--- src/rtl/gt_pkg.sv ---
// Shared encodings for the gt_core_p CPU: instruction field enums, the NOP word
// and the branch-condition evaluator.
package gt_pkg;

    typedef enum logic [2:0] {
        OP_LD  = 3'd0,
        OP_AND = 3'd1,
        OP_OR  = 3'd2,
        OP_XOR = 3'd3,
        OP_ADD = 3'd4,
        OP_SUB = 3'd5,
        OP_ST  = 3'd6,
        OP_BR  = 3'd7
    } op_e;

    typedef enum logic [2:0] {
        M_D_AC   = 3'd0,
        M_X_AC   = 3'd1,
        M_YD_AC  = 3'd2,
        M_YX_AC  = 3'd3,
        M_D_X    = 3'd4,
        M_D_Y    = 3'd5,
        M_D_OUT  = 3'd6,
        M_YX_OUT = 3'd7
    } mode_e;

    typedef enum logic [1:0] {
        BUS_D   = 2'd0,
        BUS_RAM = 2'd1,
        BUS_AC  = 2'd2,
        BUS_IN  = 2'd3
    } bus_e;

    // "LD AC": reloads AC with itself, so it changes no state
    localparam logic [7:0] NOP_IR = 8'h02;

    // Branch mode field -> taken, given AC==0 and AC sign bit
    function automatic logic br_taken(input logic [2:0] cond,
                                      input logic       zero,
                                      input logic       neg);
        logic t;
        t = 1'b0;
        unique case (cond)
            3'd0:    t = 1'b1;
            3'd1:    t = !neg && !zero;
            3'd2:    t = neg;
            3'd3:    t = !zero;
            3'd4:    t = zero;
            3'd5:    t = !neg;
            3'd6:    t = neg || zero;
            default: t = 1'b1;
        endcase
        return t;
    endfunction

endpackage

--- src/rtl/gt_alu.sv ---
// Combinational ALU for gt_core_p: LD/AND/OR/XOR/ADD/SUB on BUS and AC,
// with ST and branch passing BUS through unchanged.
module gt_alu
    import gt_pkg::*;
#(
    parameter int DW = 8
) (
    input  logic [2:0]    op_i,
    input  logic [DW-1:0] bus_i,
    input  logic [DW-1:0] ac_i,
    output logic [DW-1:0] res_o
);

    always_comb begin
        res_o = bus_i;
        unique case (op_e'(op_i))
            OP_AND:  res_o = ac_i & bus_i;
            OP_OR:   res_o = ac_i | bus_i;
            OP_XOR:  res_o = ac_i ^ bus_i;
            OP_ADD:  res_o = ac_i + bus_i;
            OP_SUB:  res_o = ac_i - bus_i;
            default: res_o = bus_i;
        endcase
    end

endmodule

--- src/rtl/gt_core_p.sv ---
// gt_core_p: DW-wide Gigatron-style CPU, fetch/execute pipeline with one branch
// delay slot. Define CORE_OUTX_EN to add OUTX, loaded from AC when OUT[DW-2] rises.
module gt_core_p
    import gt_pkg::*;
#(
    parameter int              DW       = 8,
    parameter logic [2*DW-1:0] RESET_PC = '0
) (
    input  logic            CLK,
    input  logic            RST_N,
    output logic [2*DW-1:0] ROM_A,
    input  logic [7:0]      ROM_IR,
    input  logic [DW-1:0]   ROM_D,
    output logic [2*DW-1:0] RAM_A,
    input  logic [DW-1:0]   RAM_RD,
    output logic [DW-1:0]   RAM_WD,
    output logic            RAM_WE,
    input  logic [DW-1:0]   IN,
    output logic [DW-1:0]   AC,
    output logic [DW-1:0]   X,
    output logic [DW-1:0]   Y,
`ifdef CORE_OUTX_EN
    output logic [DW-1:0]   OUT,
    output logic [DW-1:0]   OUTX
`else
    output logic [DW-1:0]   OUT
`endif
);

    localparam int AW = 2 * DW;

    logic [AW-1:0] pc_q, pc_d;
    logic [7:0]    ir_q, ir_d;
    logic [DW-1:0] d_q, d_d;
    logic [DW-1:0] ac_q, ac_d;
    logic [DW-1:0] x_q, x_d;
    logic [DW-1:0] y_q, y_d;
    logic [DW-1:0] out_q, out_d;

    op_e           op;
    mode_e         mode;
    bus_e          bsel;
    logic [DW-1:0] bus;
    logic [DW-1:0] alu_res;
    logic          st_nop;
    logic          taken;

    assign op   = op_e'(ir_q[7:5]);
    assign mode = mode_e'(ir_q[4:2]);
    assign bsel = bus_e'(ir_q[1:0]);

    always_comb begin
        bus = d_q;
        unique case (bsel)
            BUS_RAM: bus = RAM_RD;
            BUS_AC:  bus = ac_q;
            BUS_IN:  bus = IN;
            default: bus = d_q;
        endcase
    end

    gt_alu #(.DW(DW)) u_alu (
        .op_i  (ir_q[7:5]),
        .bus_i (bus),
        .ac_i  (ac_q),
        .res_o (alu_res)
    );

    // Branches reuse the mode field as the condition, so they always address [D]
    always_comb begin
        RAM_A = {{DW{1'b0}}, d_q};
        if (op != OP_BR) begin
            unique case (mode)
                M_X_AC:             RAM_A = {{DW{1'b0}}, x_q};
                M_YD_AC:            RAM_A = {y_q, d_q};
                M_YX_AC, M_YX_OUT:  RAM_A = {y_q, x_q};
                default:            RAM_A = {{DW{1'b0}}, d_q};
            endcase
        end
    end

    // ST sourcing from RAM would be a read-modify-write on one port; it is a no-op instead
    assign st_nop = (op == OP_ST) && (bsel == BUS_RAM);
    assign RAM_WE = RST_N && (op == OP_ST) && !st_nop;
    assign RAM_WD = bus;
    assign taken  = (op == OP_BR) && br_taken(ir_q[4:2], ac_q == '0, ac_q[DW-1]);

    always_comb begin
        pc_d  = pc_q + AW'(1);
        ir_d  = ROM_IR;
        d_d   = ROM_D;
        ac_d  = ac_q;
        x_d   = x_q;
        y_d   = y_q;
        out_d = out_q;
        if (taken) begin
            // JMP takes its page from Y; conditional branches stay in the current page
            if (ir_q[4:2] == 3'd0) pc_d = {y_q, bus};
            else                   pc_d = {pc_q[AW-1:DW], bus};
        end else if (op != OP_BR && !st_nop) begin
            unique case (mode)
                M_D_X:   x_d   = alu_res;
                M_D_Y:   y_d   = alu_res;
                M_D_OUT: out_d = alu_res;
                M_YX_OUT: begin
                    out_d = alu_res;
                    x_d   = x_q + DW'(1);
                end
                default: if (op != OP_ST) ac_d = alu_res;
            endcase
        end
    end

    always_ff @(posedge CLK or negedge RST_N) begin
        if (!RST_N) begin
            pc_q  <= RESET_PC;
            ir_q  <= NOP_IR;
            d_q   <= '0;
            ac_q  <= '0;
            x_q   <= '0;
            y_q   <= '0;
            out_q <= '0;
        end else begin
            pc_q  <= pc_d;
            ir_q  <= ir_d;
            d_q   <= d_d;
            ac_q  <= ac_d;
            x_q   <= x_d;
            y_q   <= y_d;
            out_q <= out_d;
        end
    end

    assign ROM_A = pc_q;
    assign AC    = ac_q;
    assign X     = x_q;
    assign Y     = y_q;
    assign OUT   = out_q;

`ifdef CORE_OUTX_EN
    logic [DW-1:0] outx_q;

    // Rising edge of OUT[DW-2] (hsync) captures AC
    always_ff @(posedge CLK or negedge RST_N) begin
        if (!RST_N)                              outx_q <= '0;
        else if (!out_q[DW-2] && out_d[DW-2])    outx_q <= ac_q;
    end

    assign OUTX = outx_q;
`endif

endmodule

--- config.mk ---
export PLATFORM = asap7
export DESIGN_NAME = gt_core_p
export DESIGN_NICKNAME = d
export VERILOG_FILES = /design/src/rtl/gt_pkg.sv /design/src/rtl/gt_alu.sv /design/src/rtl/gt_core_p.sv
export SDC_FILE = /design/constraint.sdc
export NUM_CORES = 1
export LEC_CHECK = 0
export BUFFER_PORTS_ARGS = -buffer_cell BUFx2_ASAP7_75t_R
export CORE_ASPECT_RATIO = 1.4
export CORE_UTILIZATION = 52
export CORNER = WC
export CTS_CLUSTER_DIAMETER = 50
export DETAILED_ROUTE_END_ITERATION = 16
export PLACE_DENSITY_LB_ADDON = 0.2
export SETUP_SLACK_MARGIN = 40.0
export SYNTH_ARGS = -nofsm -noshare
export SYNTH_HDL_FRONTEND = slang
export SYNTH_SLANG_ARGS = --single-unit
--- constraint.sdc ---
# times in ps, capacitances in fF
create_clock -name CLK -period 1208 [get_ports CLK]
set_input_delay 241.6 -clock CLK [delete_from_list [all_inputs] [get_ports CLK]]
set_output_delay 241.6 -clock CLK [all_outputs]
set_load 0.5 [all_outputs]
==> results of run 1 <==
[registers in the layout (all words and copies together) (netlist names)]
name and count:
AC 8, OUT 8, ROM_A 16, X 8, Y 8, d_q 8
ir_q 8
[stage by stage]
step	hold WS [ps]	cell area (um2)
final	84.0	83.4
after global routing	89.1	83.4
after CTS	84.3	83.4
after detailed placement	84.6	81.6
after global placement	83.8	81.6
after floorplan	80.9	73.5
[cell usage after synthesis (3+ instances only)]
library cell,instances
AO32x1,9
AO22x1,3
AOI21x1,6
OA21x2,43
XNOR2x2,10
NAND2x1,59
AO221x1,8
AO21x1,50
OR5x1,4
OA211x2,15
OAI21x1,9
INVx2,6
AO31x2,5
MAJx2,5
AND4x1,7
BUFx2,25
OR3x1,34
OR2x2,16
AOI22x1,3
NOR2x1,28
OR4x1,8
AND3x1,20
AND2x2,19
INVx1,69
DFFASRHQNx1,64
BUFx6f,4
[cell type report]
class                      count  area [um2]
clock inverter                 3       0.277
timing repair buffer         112        8.19
tap                          100        2.92
clock buffer                  12        1.50
tie                           64        2.80
sequential                    64        24.3
fill                         785        49.3
multi-input combinational    384        39.9
inverter                      77        3.54
[per-layer routing]
layer	GRT usage	share of wire	up-vias
M6	0	0	0
M1	-	-	2162
M3	0.242	0.54	428
M2	0.231	0.32	3164
M5	0.0331	0.036	0
M7	0	0	-
M4	0.0348	0.11	74
[worst paths after layout]
kind                                  startpoint                     to  slack [ps]  depth (start not counted)
setup / recovery               ir_q[0]$_DFF_PN0_       X[7]$_DFFE_PN0P_         274                         14
hold / removal             ROM_A[15]$_DFFE_PN0P_  ROM_A[15]$_DFFE_PN0P_          84                          1
setup reg to reg               ir_q[0]$_DFF_PN0_       X[7]$_DFFE_PN0P_         274                         14
hold reg to reg            ROM_A[15]$_DFFE_PN0P_  ROM_A[15]$_DFFE_PN0P_          84                          1
max in group asynchronous                  RST_N      AC[4]$_DFFE_PN0P_         878                          2
min in group asynchronous                  RST_N     ROM_A[3]$_DFF_PN0_         154                          1
[power groups by stage]
stage | Clock, W | Sequential (W) | Combinational [W]
2_1_floorplan | 0 | 0.0000753 | 0.0000807
3_3_place_gp | 0 | 0.0000782 | 0.000103
3_5_place_dp | 0 | 0.0000787 | 0.000104
4_1_cts | 0.0000384 | 0.0000776 | 0.000104
5_1_grt | 0.0000400 | 0.0000787 | 0.000109
6_report | 0.0000382 | 0.0000777 | 0.000104
[worst max-delay path, cell delays in order, from the launching register on]
cell	delay [ps]
DFFASRHQNx1	178
INVx1	82
NAND2x1	37
AO31x2	64
XNOR2x2	71
FAx1	34
INVx1	46
FAx1	57
INVx1	39
OR5x1	64
AO32x1	47
OA211x2	55
OA221x2	60
NAND2x2	27
OA211x2	42
[cell families (layout without fill, tap and decap cells)]
logic type,after synthesis,count (layout),share of synthesized area
xor gates and xnor gates,12,12,0.0272
AOI/OAI and AO/OA,161,161,0.260
adders and majority gates,7,7,0.0151
DFF,64,64,0.343
buffers and inverters,110,204,0.0920
other,1,64,0.000619
and+or+nand+nor,204,204,0.262
==> results.md, run 1 <==
- First-pass GRT wire length: approximately 2600 um
- Post-synth ARST share: 1.00
- Distinct cells, synth: 48
- Largest cells by area after synthesis: DFFASRHQNx1 (34%), NAND2x1 (7.3%), OA21x2 (6.2%), AO21x1 (6.2%), INVx1 (4.3%)
- Pin count of the biggest net entering global routing: 45
- Synth Area per Inst: 0.126 um2
- CP max FO: 15
- Internal Dissipation: 0.000138 W
- P_sw: 0.0000814 W
- Netlist Area Pre-Place: roughly 71 um2
- Pleak: 766 nW
- RSZ-0062 raised after global routing: false
- Initial Util: 0.533
- Via Count: 5828
- CTS buffer count: 9
- Max-slew violation count: 0
- Die height: roughly 16 um
- Grt total ovfl: 0
- Gate count after technology mapping: about 560
- Sequential area share after synthesis: 0.343
- CP endpoint kind: flip-flop
- Clock-pin slew on the worst setup and hold paths: 35 ps
- Crit path kind: reg2reg
- CP Launch Type: flip-flop
- Util after Layout: 0.629
- Vias in the first global route: between 5000 and 6000
- M3 Wirelength: between 900 and 1000 um
- Combinational power share: 0.474
- Pre-CTS setup slack: 246 ps
- Non-Filler Instances: 816
- Clock skew: just over 7 ps
- Final Critical Period: about 930 ps
- Initial DRC Count: ~180
- CP arrival: between 900 and 1000 ps
- Post-route DRC: 0
- Remaining antenna violation count: 0
- Cell Pwr Density: 2640 nW/um2
- Wire length per cell: about 2.1 um
- Antenna cell count: 0
- Layout cell share with drive strength beyond 1: 0.370
- Drt first pass iters: 4
- Status: finished, final reports clean
- HPWL Detailed: roughly 1300 um
- Full die area: 187 um2
- Flop and latch count out of synthesis: 64
- DR vias/cell: a little over 7
- CTS Buffer Depth: 2
- # resized after CTS: 0
- Tot GR Track Use: 0.111
- Worst Max-Slew Pin Slew: 264 ps
- Setup TNS: 0 ps
- Peak VDD IR: 0.000933 V
- Min-Delay Path Class: reg2reg
- PnR worst setup slack: around 270 ps
- CTS Hold Bufs: 0
- Power Total: about 0.00022 W
- Max_cap viols: 0
- Most common cell after layout, fill and taps aside: BUFx2
- I/O pins: 107
- Routability congestion estimate: 0.583
- Top-area cell type share of the netlist area: 0.343
- Main synth FF type: DFFASRHQNx1
- Endpoints failing setup: 0
- Clock Latency Late Sink: slightly above 90 ps
- Placed cell count: 801
- Period utilisation layout: 0.773
- Area growth from synthesis to layout: 17.9%
- Hold Vio Cnt, Final: 0
- Post-layout nets: about 750
- Most frequent cells in the layout: BUFx2 (110), INVx1 (69), DFFASRHQNx1 (64), TIEHIx1 (64), NAND2x1 (59)
- CTS tree: built
- Row count: 50
- Post-CTS Setup Bufs: 0
- M4 wire length: roughly 180 um
- Clock power frac: 0.174
- Wl on M2: about 550 um
- Die W: about 12 um
- Final wirelength: approximately 1700 um
- Core box area: around 130 um2
- Root buffer cell: BUFx4
- H-tree Lvls: 3
- CTS sink count: 64
- Slew margin rel.: 0.175
- Sequential share of power: 0.353
- Post-synth top area cell: DFFASRHQNx1
- Critical path required time: 1272 ps
- Port buffer count: ~110
- Sw Share: 0.370
- Yosys warning count: 1
- Highest Clock Rate: approximately 1100 MHz
No activity file was read; power rests on OpenSTA's default activity.
==> inputs of run 2 (changes only) <==
--- a/config.mk
+++ b/config.mk
@@ -7,7 +7,7 @@
 export LEC_CHECK = 0
 export BUFFER_PORTS_ARGS = -buffer_cell BUFx2_ASAP7_75t_R
 export CORE_ASPECT_RATIO = 1.4
-export CORE_UTILIZATION = 52
+export CORE_UTILIZATION = 51
 export CORNER = WC
 export CTS_CLUSTER_DIAMETER = 50
 export DETAILED_ROUTE_END_ITERATION = 16
==> constraint.sdc (replaced) <==
# times in ps, capacitances in fF
create_clock -name CLK -period 750 [get_ports CLK]
set_input_delay 150 -clock CLK [delete_from_list [all_inputs] [get_ports CLK]]
set_output_delay 150 -clock CLK [all_outputs]
set_load 0.5 [all_outputs]
==> run 2 against run 1 <==
  * Critical endpoint unchanged
  * Power increased by 65%
  * Critical path type unchanged
  * Register-to-register slack got worse by 290 ps
  * The flow now finishes with violations (setup timing)
  * Design area increased by 5.2%
==> results.md, run 2 (synthesis gave the netlist of run 1 again) <==
- Highest Clock Rate: 1300 MHz (+22%)
- CTS Buffer Depth: 2 (unchanged)
- Placed cell count: 848 (+5.9%)
- Fillers: 774 (-1.4%)
- Slew margin rel.: 0.263 (+0.0886)
- Status: finished with violations
- Combinational power share: 0.500 (+0.026)
- Tot GR Track Use: 0.114 (+0.00290)
- PnR worst setup slack: -18.4 ps (-293 ps)
- P_sw: 0.000134 W (+64%)
- Failing checks: setup timing
- Via Count: 6064 (+4.0%)
- Max-slew violation count: 0 (unchanged)
- Clock power frac: 0.163 (-0.011)
- DR vias/cell: 6.95 (-2.7%)
- Max FFs per register: 16 (unchanged)
- Hold Vio Cnt, Final: 0 (unchanged)
- Antenna cell count: 0 (unchanged)
- Worst Max-Slew Pin Slew: 236 ps (-28.4 ps)
- HPWL Detailed: 1380 um (+6.6%)
- R2r startpoint: ir_q[0]$_DFF_PN0_
- Post-route DRC: 0 (unchanged)
- Routability congestion estimate: 0.605 (+3.9%)
- Pre-CTS setup slack: -42.7 ps (-288 ps)
- Peak VDD IR: 0.00171 V (+83%)
- CP arrival: 830 ps (-168 ps)
- Setup TNS: -102 ps (-102 ps)
- Cell Pwr Density: 4130 nW/um2 (+56%)
- Final instance area: 87.7 um2 (+5.2%)
- Pleak: 833 nW (+8.7%)
- CTS sink count: 64 (unchanged)
- Worst reg2reg path depth: 15 (+1)
- Clock Latency Late Sink: 91 ps (about the same)
- Max_cap viols: 0 (unchanged)
- Critical R2R Capture: X[7]$_DFFE_PN0P_
- Initial Util: 0.520 (-0.0133)
- Crit path from: ir_q[0]$_DFF_PN0_
- Final wirelength: 1760 um (+2.9%)
- Remaining antenna violation count: 0 (unchanged)
- Core box area: 136 um2 (+2.6%)
- CTS buffer count: 9 (unchanged)
- Vias in the first global route: 5780 (+6.8%)
- RSZ-0062 raised after global routing: true
- Layout cell share with drive strength beyond 1: 0.416 (+0.0462)
- CP endpoint kind: flip-flop
- Port buffer count: 106 (unchanged)
- Non-Filler Instances: 873 (+7.0%)
- Initial DRC Count: 140 (-21%)
- Sw Share: 0.369 (-0.000691)
- Die W: 12.0 um (+0.81%)
- Clock skew: 6.77 ps (-0.318 ps)
- Full die area: 190 um2 (+1.7%)
- Post-layout nets: 803 (+7.4%)
- Die height: 15.9 um (+0.85%)
- Area growth from synthesis to layout: 24.1%
- Root buffer cell: BUFx4
- Final Critical Period: 768 ps (-165 ps)
- Grt total ovfl: 0 (unchanged)
- CTS tree: built
- Drt first pass iters: 4 (unchanged)
- Min-Delay Path Class: in2reg
- Pin count of the biggest net entering global routing: 49 (+8.9%)
- Crit path kind: reg2reg
- Most common cell after layout, fill and taps aside: BUFx2
- CP Launch Type: flip-flop
- I/O pins: 107 (unchanged)
- Period utilisation layout: 1.02 (+0.252)
- First-pass GRT wire length: 2760 um (+4.2%)
- R2R setup slack: -18 ps (-293 ps)
- Sequential share of power: 0.337 (-0.016)
- Endpoints failing setup: 11 (+11)
- Most frequent cells in the layout: BUFx2 (157), INVx1 (70), DFFASRHQNx1 (64), TIEHIx1 (64), NAND2x1 (59)
- Clock-pin slew on the worst setup and hold paths: 35 ps (about the same)
- CP max FO: 5 (-10)
- H-tree Lvls: 3 (unchanged)
- Row count: 51 (+2.0%)
- Wire length per cell: 2.02 um (-3.8%)
- DP Area: 85.1 um2 (+4.3%)
- Min-delay src: ROM_IR[2]
- Internal Dissipation: 0.000228 W (+65%)
- Crit path to: X[7]$_DFFE_PN0P_
- Critical path required time: 811 ps (-460 ps)
[run 2: worst max-delay path: stages (launching register included)]
cell and delay (ps):
DFFASRHQNx1 106, BUFx6f 41, AND2x4 28, OR3x1 48, AO21x1 37, XNOR2x2 44, FAx1 34, INVx1 35
FAx1 46, INVx1 28, OR5x1 62, AO32x1 47, OA211x2 52, OA221x2 60, NAND2x2 28, OA211x2 43
[run 2: through the flow]
| stage | hold slack (ps) | util | power, W |
|---|---|---|---|
| final | 54.5 | 0.645 | 0.000363 |
| after global routing | 47.5 | 0.645 | 0.000376 |
| after CTS | 52.5 | 0.641 | 0.000362 |
| after detailed placement | 85.7 | 0.626 | 0.000303 |
| after global placement | 83.8 | 0.626 | 0.000300 |
| after floorplan | 80.9 | - | 0.000251 |
[run 2: how the worst min path moves through the flow]
stage	endpoint	slack [ps]	cells after the start
final	ir_q[2]$_DFF_PN0_	54	1
after global routing	d_q[2]$_DFF_PN0_	47	1
after CTS	d_q[3]$_DFF_PN0_	52	1
after detailed placement	ROM_A[15]$_DFFE_PN0P_	86	1
after global placement	ROM_A[15]$_DFFE_PN0P_	84	1
after floorplan	ROM_A[15]$_DFFE_PN0P_	81	1
[run 2: layout make-up]
type / instances / area (um2) / area share
clock buffers: 12 / 1.40 / 0.0160
clock inverters: 3 / 0.292 / 0.00332
inverters: 77 / 3.54 / 0.0404
multi-input cells: 384 / 40.1 / 0.457
flip-flops and latches: 64 / 24.3 / 0.277
well taps: 102 / 2.97 / 0.0339
tie cells: 64 / 2.80 / 0.0319
repair buffers: 166 / 12.4 / 0.141
repair inverters: 1 / 0.0437 / 0.000499
[run 2: power by group through the flow]
stage	registers [W]	logic (W)	clock network (W)
6_report	0.000122	0.000181	0.0000592
5_1_grt	0.000124	0.000190	0.0000620
4_1_cts	0.000122	0.000180	0.0000595
3_5_place_dp	0.000124	0.000179	0
3_3_place_gp	0.000123	0.000177	0
2_1_floorplan	0.000121	0.000130	0
[run 2: metal layers]
layer | global-route usage | routed length [um] | share of wire
M2 | 0.219 | 559 | 0.32
M4 | 0.0358 | 175 | 0.099
M6 | 0 | 0 | 0
M5 | 0.0296 | 67 | 0.038
M7 | 0 | 0 | 0
M3 | 0.266 | 961 | 0.54
[run 2: what timing repair did]
| action | CTS | global route |
|---|---|---|
| gates cloned | 1 | 1 |
| hold buffers | 0 | 0 |
| endpoints found under the setup margin | 24 | 23 |
| setup buffers | 2 | 6 |
| hold endpoints to repair | 0 | 0 |
| resized for setup | 6 | 2 |
| pin swaps | 10 | 5 |
==> inputs of run 3 (changes only) <==
--- a/config.mk
+++ b/config.mk
@@ -5,12 +5,12 @@
 export SDC_FILE = /design/constraint.sdc
 export NUM_CORES = 1
 export LEC_CHECK = 0
-export BUFFER_PORTS_ARGS = -buffer_cell BUFx2_ASAP7_75t_R
 export CORE_ASPECT_RATIO = 1.4
-export CORE_UTILIZATION = 51
+export CORE_UTILIZATION = 52
 export CORNER = WC
 export CTS_CLUSTER_DIAMETER = 50
 export DETAILED_ROUTE_END_ITERATION = 16
+export DONT_BUFFER_PORTS = 1
 export PLACE_DENSITY_LB_ADDON = 0.2
 export SETUP_SLACK_MARGIN = 40.0
 export SYNTH_ARGS = -nofsm -noshare
==> run 3 against run 2 <==
  * Design area down 9.9%
  * First-iteration DRC count down 19%
  * Flip-flop and latch count unchanged
  * Non-clock buffer count down 120
  * Critical endpoint is now X[6]$_DFFE_PN0P_
  * Die area down 1.6%
  * Fmax down 0.38%
  * Combinational power down 17%
  * The flow still finishes with violations (setup timing)
  * Global-route usage down 0.36 points
==> results.md, run 3 (synthesis gave the netlist of run 1 again) <==
- DP Area: 76.8 um2 (-9.7%)
- Via Count: 5558 (-8.3%)
- PnR worst setup slack: -21.3 ps (-2.94 ps)
- Endpoints failing setup: 10 (-1)
- Pleak: 711 nW (-15%)
- Crit path to: X[6]$_DFFE_PN0P_
- Failing checks: setup timing
- Clock power frac: 0.188 (+0.025)
- Most frequent cells in the layout: INVx1 (69), DFFASRHQNx1 (64), TIEHIx1 (64)
- P_sw: 0.000126 W (-5.4%)
- Clock Latency Late Sink: 92 ps (about the same)
- CTS sink count: 64 (unchanged)
- R2r startpoint: ir_q[0]$_DFF_PN0_
- Area growth from synthesis to layout: 11.8%
- CTS Buffer Depth: 2 (unchanged)
- DR vias/cell: 7.40 (+6.5%)
- I/O pins: 107 (unchanged)
- Area occupied by multi-input gates: 40.1 um2 (unchanged)
- Critical R2R Capture: X[6]$_DFFE_PN0P_
- Tot GR Track Use: 0.111 (-0.00362)
- R2R setup slack: -21 ps (-3 ps)
- CP endpoint kind: flip-flop
- Die height: 15.8 um (-0.84%)
- Wire length per cell: 2.25 um (+11%)
- Sequential share of power: 0.362 (+0.025)
- CTS tree: built
- CTS buffer count: 9 (unchanged)
- Core box area: 133 um2 (-2.5%)
- First-pass GRT wire length: 2610 um (-5.3%)
- Combinational power share: 0.450 (-0.050)
- Seq. cell area: 24.3 um2 (unchanged)
- Final Critical Period: 771 ps (+2.94 ps)
- Internal Dissipation: 0.000209 W (-8.3%)
- Cell Pwr Density: 4250 nW/um2 (+2.9%)
- Final instance area: 79.1 um2 (-9.9%)
- Row count: 50 (-2.0%)
- Util after Layout: 0.596 (-0.0487)
- Most common cell after layout, fill and taps aside: INVx1
- Pre-CTS setup slack: -18.2 ps (+24.5 ps)
- CP Launch Type: flip-flop
- CP max FO: 5 (unchanged)
- H-tree Lvls: 3 (unchanged)
- Max FFs per register: 16 (unchanged)
- Crit path kind: reg2reg
- Critical path required time: 814 ps (+2 ps)
- Min-Delay Path Class: in2async
- Pin count of the biggest net entering global routing: 66 (+35%)
- Period utilisation layout: 1.03 (+0.00392)
- Initial Util: 0.533 (+0.0133)
- RSZ-0062 raised after global routing: true
- Clock-pin slew on the worst setup and hold paths: 35 ps (about the same)
- Grt total ovfl: 0 (unchanged)
- Layout cell share with drive strength beyond 1: 0.310 (-0.106)
- Post-layout nets: 682 (-15%)
- Clock skew: 6.40 ps (-0.370 ps)
- Status: finished with violations
- Port buffer count: 0 (-100%)
- Final wirelength: 1690 um (-4.3%)
- Initial DRC Count: 113 (-19%)
- Highest Clock Rate: 1300 MHz (-0.38%)
- Hold Vio Cnt, Final: 0 (unchanged)
- Slew margin rel.: 0.372 (+0.109)
- Fillers: 727 (-6.1%)
- Max-slew violation count: 0 (unchanged)
- Drt first pass iters: 5 (+1)
- Peak VDD IR: 0.00153 V (-10%)
- Vias in the first global route: 5074 (-12%)
- Hold slack: 20.6 ps (-33.8 ps)
- Non-Filler Instances: 751 (-14%)
- Full die area: 187 um2 (-1.6%)
- Worst Max-Slew Pin Slew: 201 ps (-34.8 ps)
- Placed cell count: 733 (-14%)
- CP arrival: 835 ps (+5 ps)
- Antenna cell count: 0 (unchanged)
- Die W: 11.9 um (-0.80%)
- HPWL Detailed: 1310 um (-5.3%)
- Post-route DRC: 0 (unchanged)
- Worst reg2reg path depth: 16 (+1)
- Crit path from: ir_q[0]$_DFF_PN0_
- Remaining antenna violation count: 0 (unchanged)
- Routability congestion estimate: 0.612 (+1.0%)
- Root buffer cell: BUFx4
- Sw Share: 0.376 (+0.00719)
- Max_cap viols: 0 (unchanged)
[run 3: critical path: stages (launching register included)]
cell	delay, ps
DFFASRHQNx1	107
BUFx6f	41
AND2x4	28
OR3x1	48
AO21x1	36
XNOR2x2	46
FAx1	24
INVx1	36
AND4x1	51
AO32x1	39
AO31x2	43
AO211x2	35
MAJx2	35
MAJx2	38
AND4x1	49
AO211x2	44
OA211x2	42
[run 3: worst min path at each step]
stage / startpoint / endpoint / slack (ps) / cells past startpoint
floorplan: ROM_A[15]$_DFFE_PN0P_ / ROM_A[15]$_DFFE_PN0P_ / 81 / 1
global placement: ROM_A[15]$_DFFE_PN0P_ / ROM_A[15]$_DFFE_PN0P_ / 84 / 1
detailed placement: ROM_A[15]$_DFFE_PN0P_ / ROM_A[15]$_DFFE_PN0P_ / 86 / 1
CTS: RST_N / ir_q[1]$_DFF_PN1_ / 11 / 0
global route: RST_N / ROM_A[0]$_DFF_PN0_ / 15 / 0
finish: RST_N / ROM_A[2]$_DFF_PN0_ / 21 / 0
[run 3: area by class of cell]
| cell class | instances | share of cell area |
|---|---|---|
| timing repair buffer | 46 | 0.0457 |
| tap | 100 | 0.0369 |
| clock inverter | 4 | 0.00535 |
| multi-input combinational | 384 | 0.506 |
| tie | 64 | 0.0354 |
| clock buffer | 12 | 0.0186 |
| sequential | 64 | 0.307 |
| inverter | 77 | 0.0448 |
[run 3: what timing repair did]
item	in CTS	in global routing
hold buffers	0	0
gates cloned	1	0
resized for setup	2	6
pin swaps	9	4
setup buffers	0	1
endpoints found under the setup margin	16	25
[run 3: metrics by stage]
step	TNS [ps]	total power (W)
6_report	-117	0.000336
5_1_grt	-291	0.000349
4_1_cts	-90.3	0.000336
3_5_place_dp	-79.8	0.000273
3_3_place_gp	-20.4	0.000272
2_1_floorplan	-332	0.000251
[run 3: power by group through the flow]
stage | combinational [W] | clock (W) | sequential, W
floorplan | 0.000130 | 0 | 0.000121
global placement | 0.000149 | 0 | 0.000123
detailed placement | 0.000150 | 0 | 0.000123
CTS | 0.000151 | 0.0000638 | 0.000122
global route | 0.000159 | 0.0000665 | 0.000123
finish | 0.000151 | 0.0000632 | 0.000122
[run 3: metal layers]
| layer | vias to the layer above | GRT usage | wire length [um] |
|---|---|---|---|
| M4 | 87 | 0.0413 | 185 |
| M6 | 0 | 0 | 0 |
| M7 | - | 0 | 0 |
| M2 | 3009 | 0.221 | 536 |
| M5 | 0 | 0.0359 | 77 |
| M3 | 432 | 0.240 | 890 |
| M1 | 2030 | - | - |
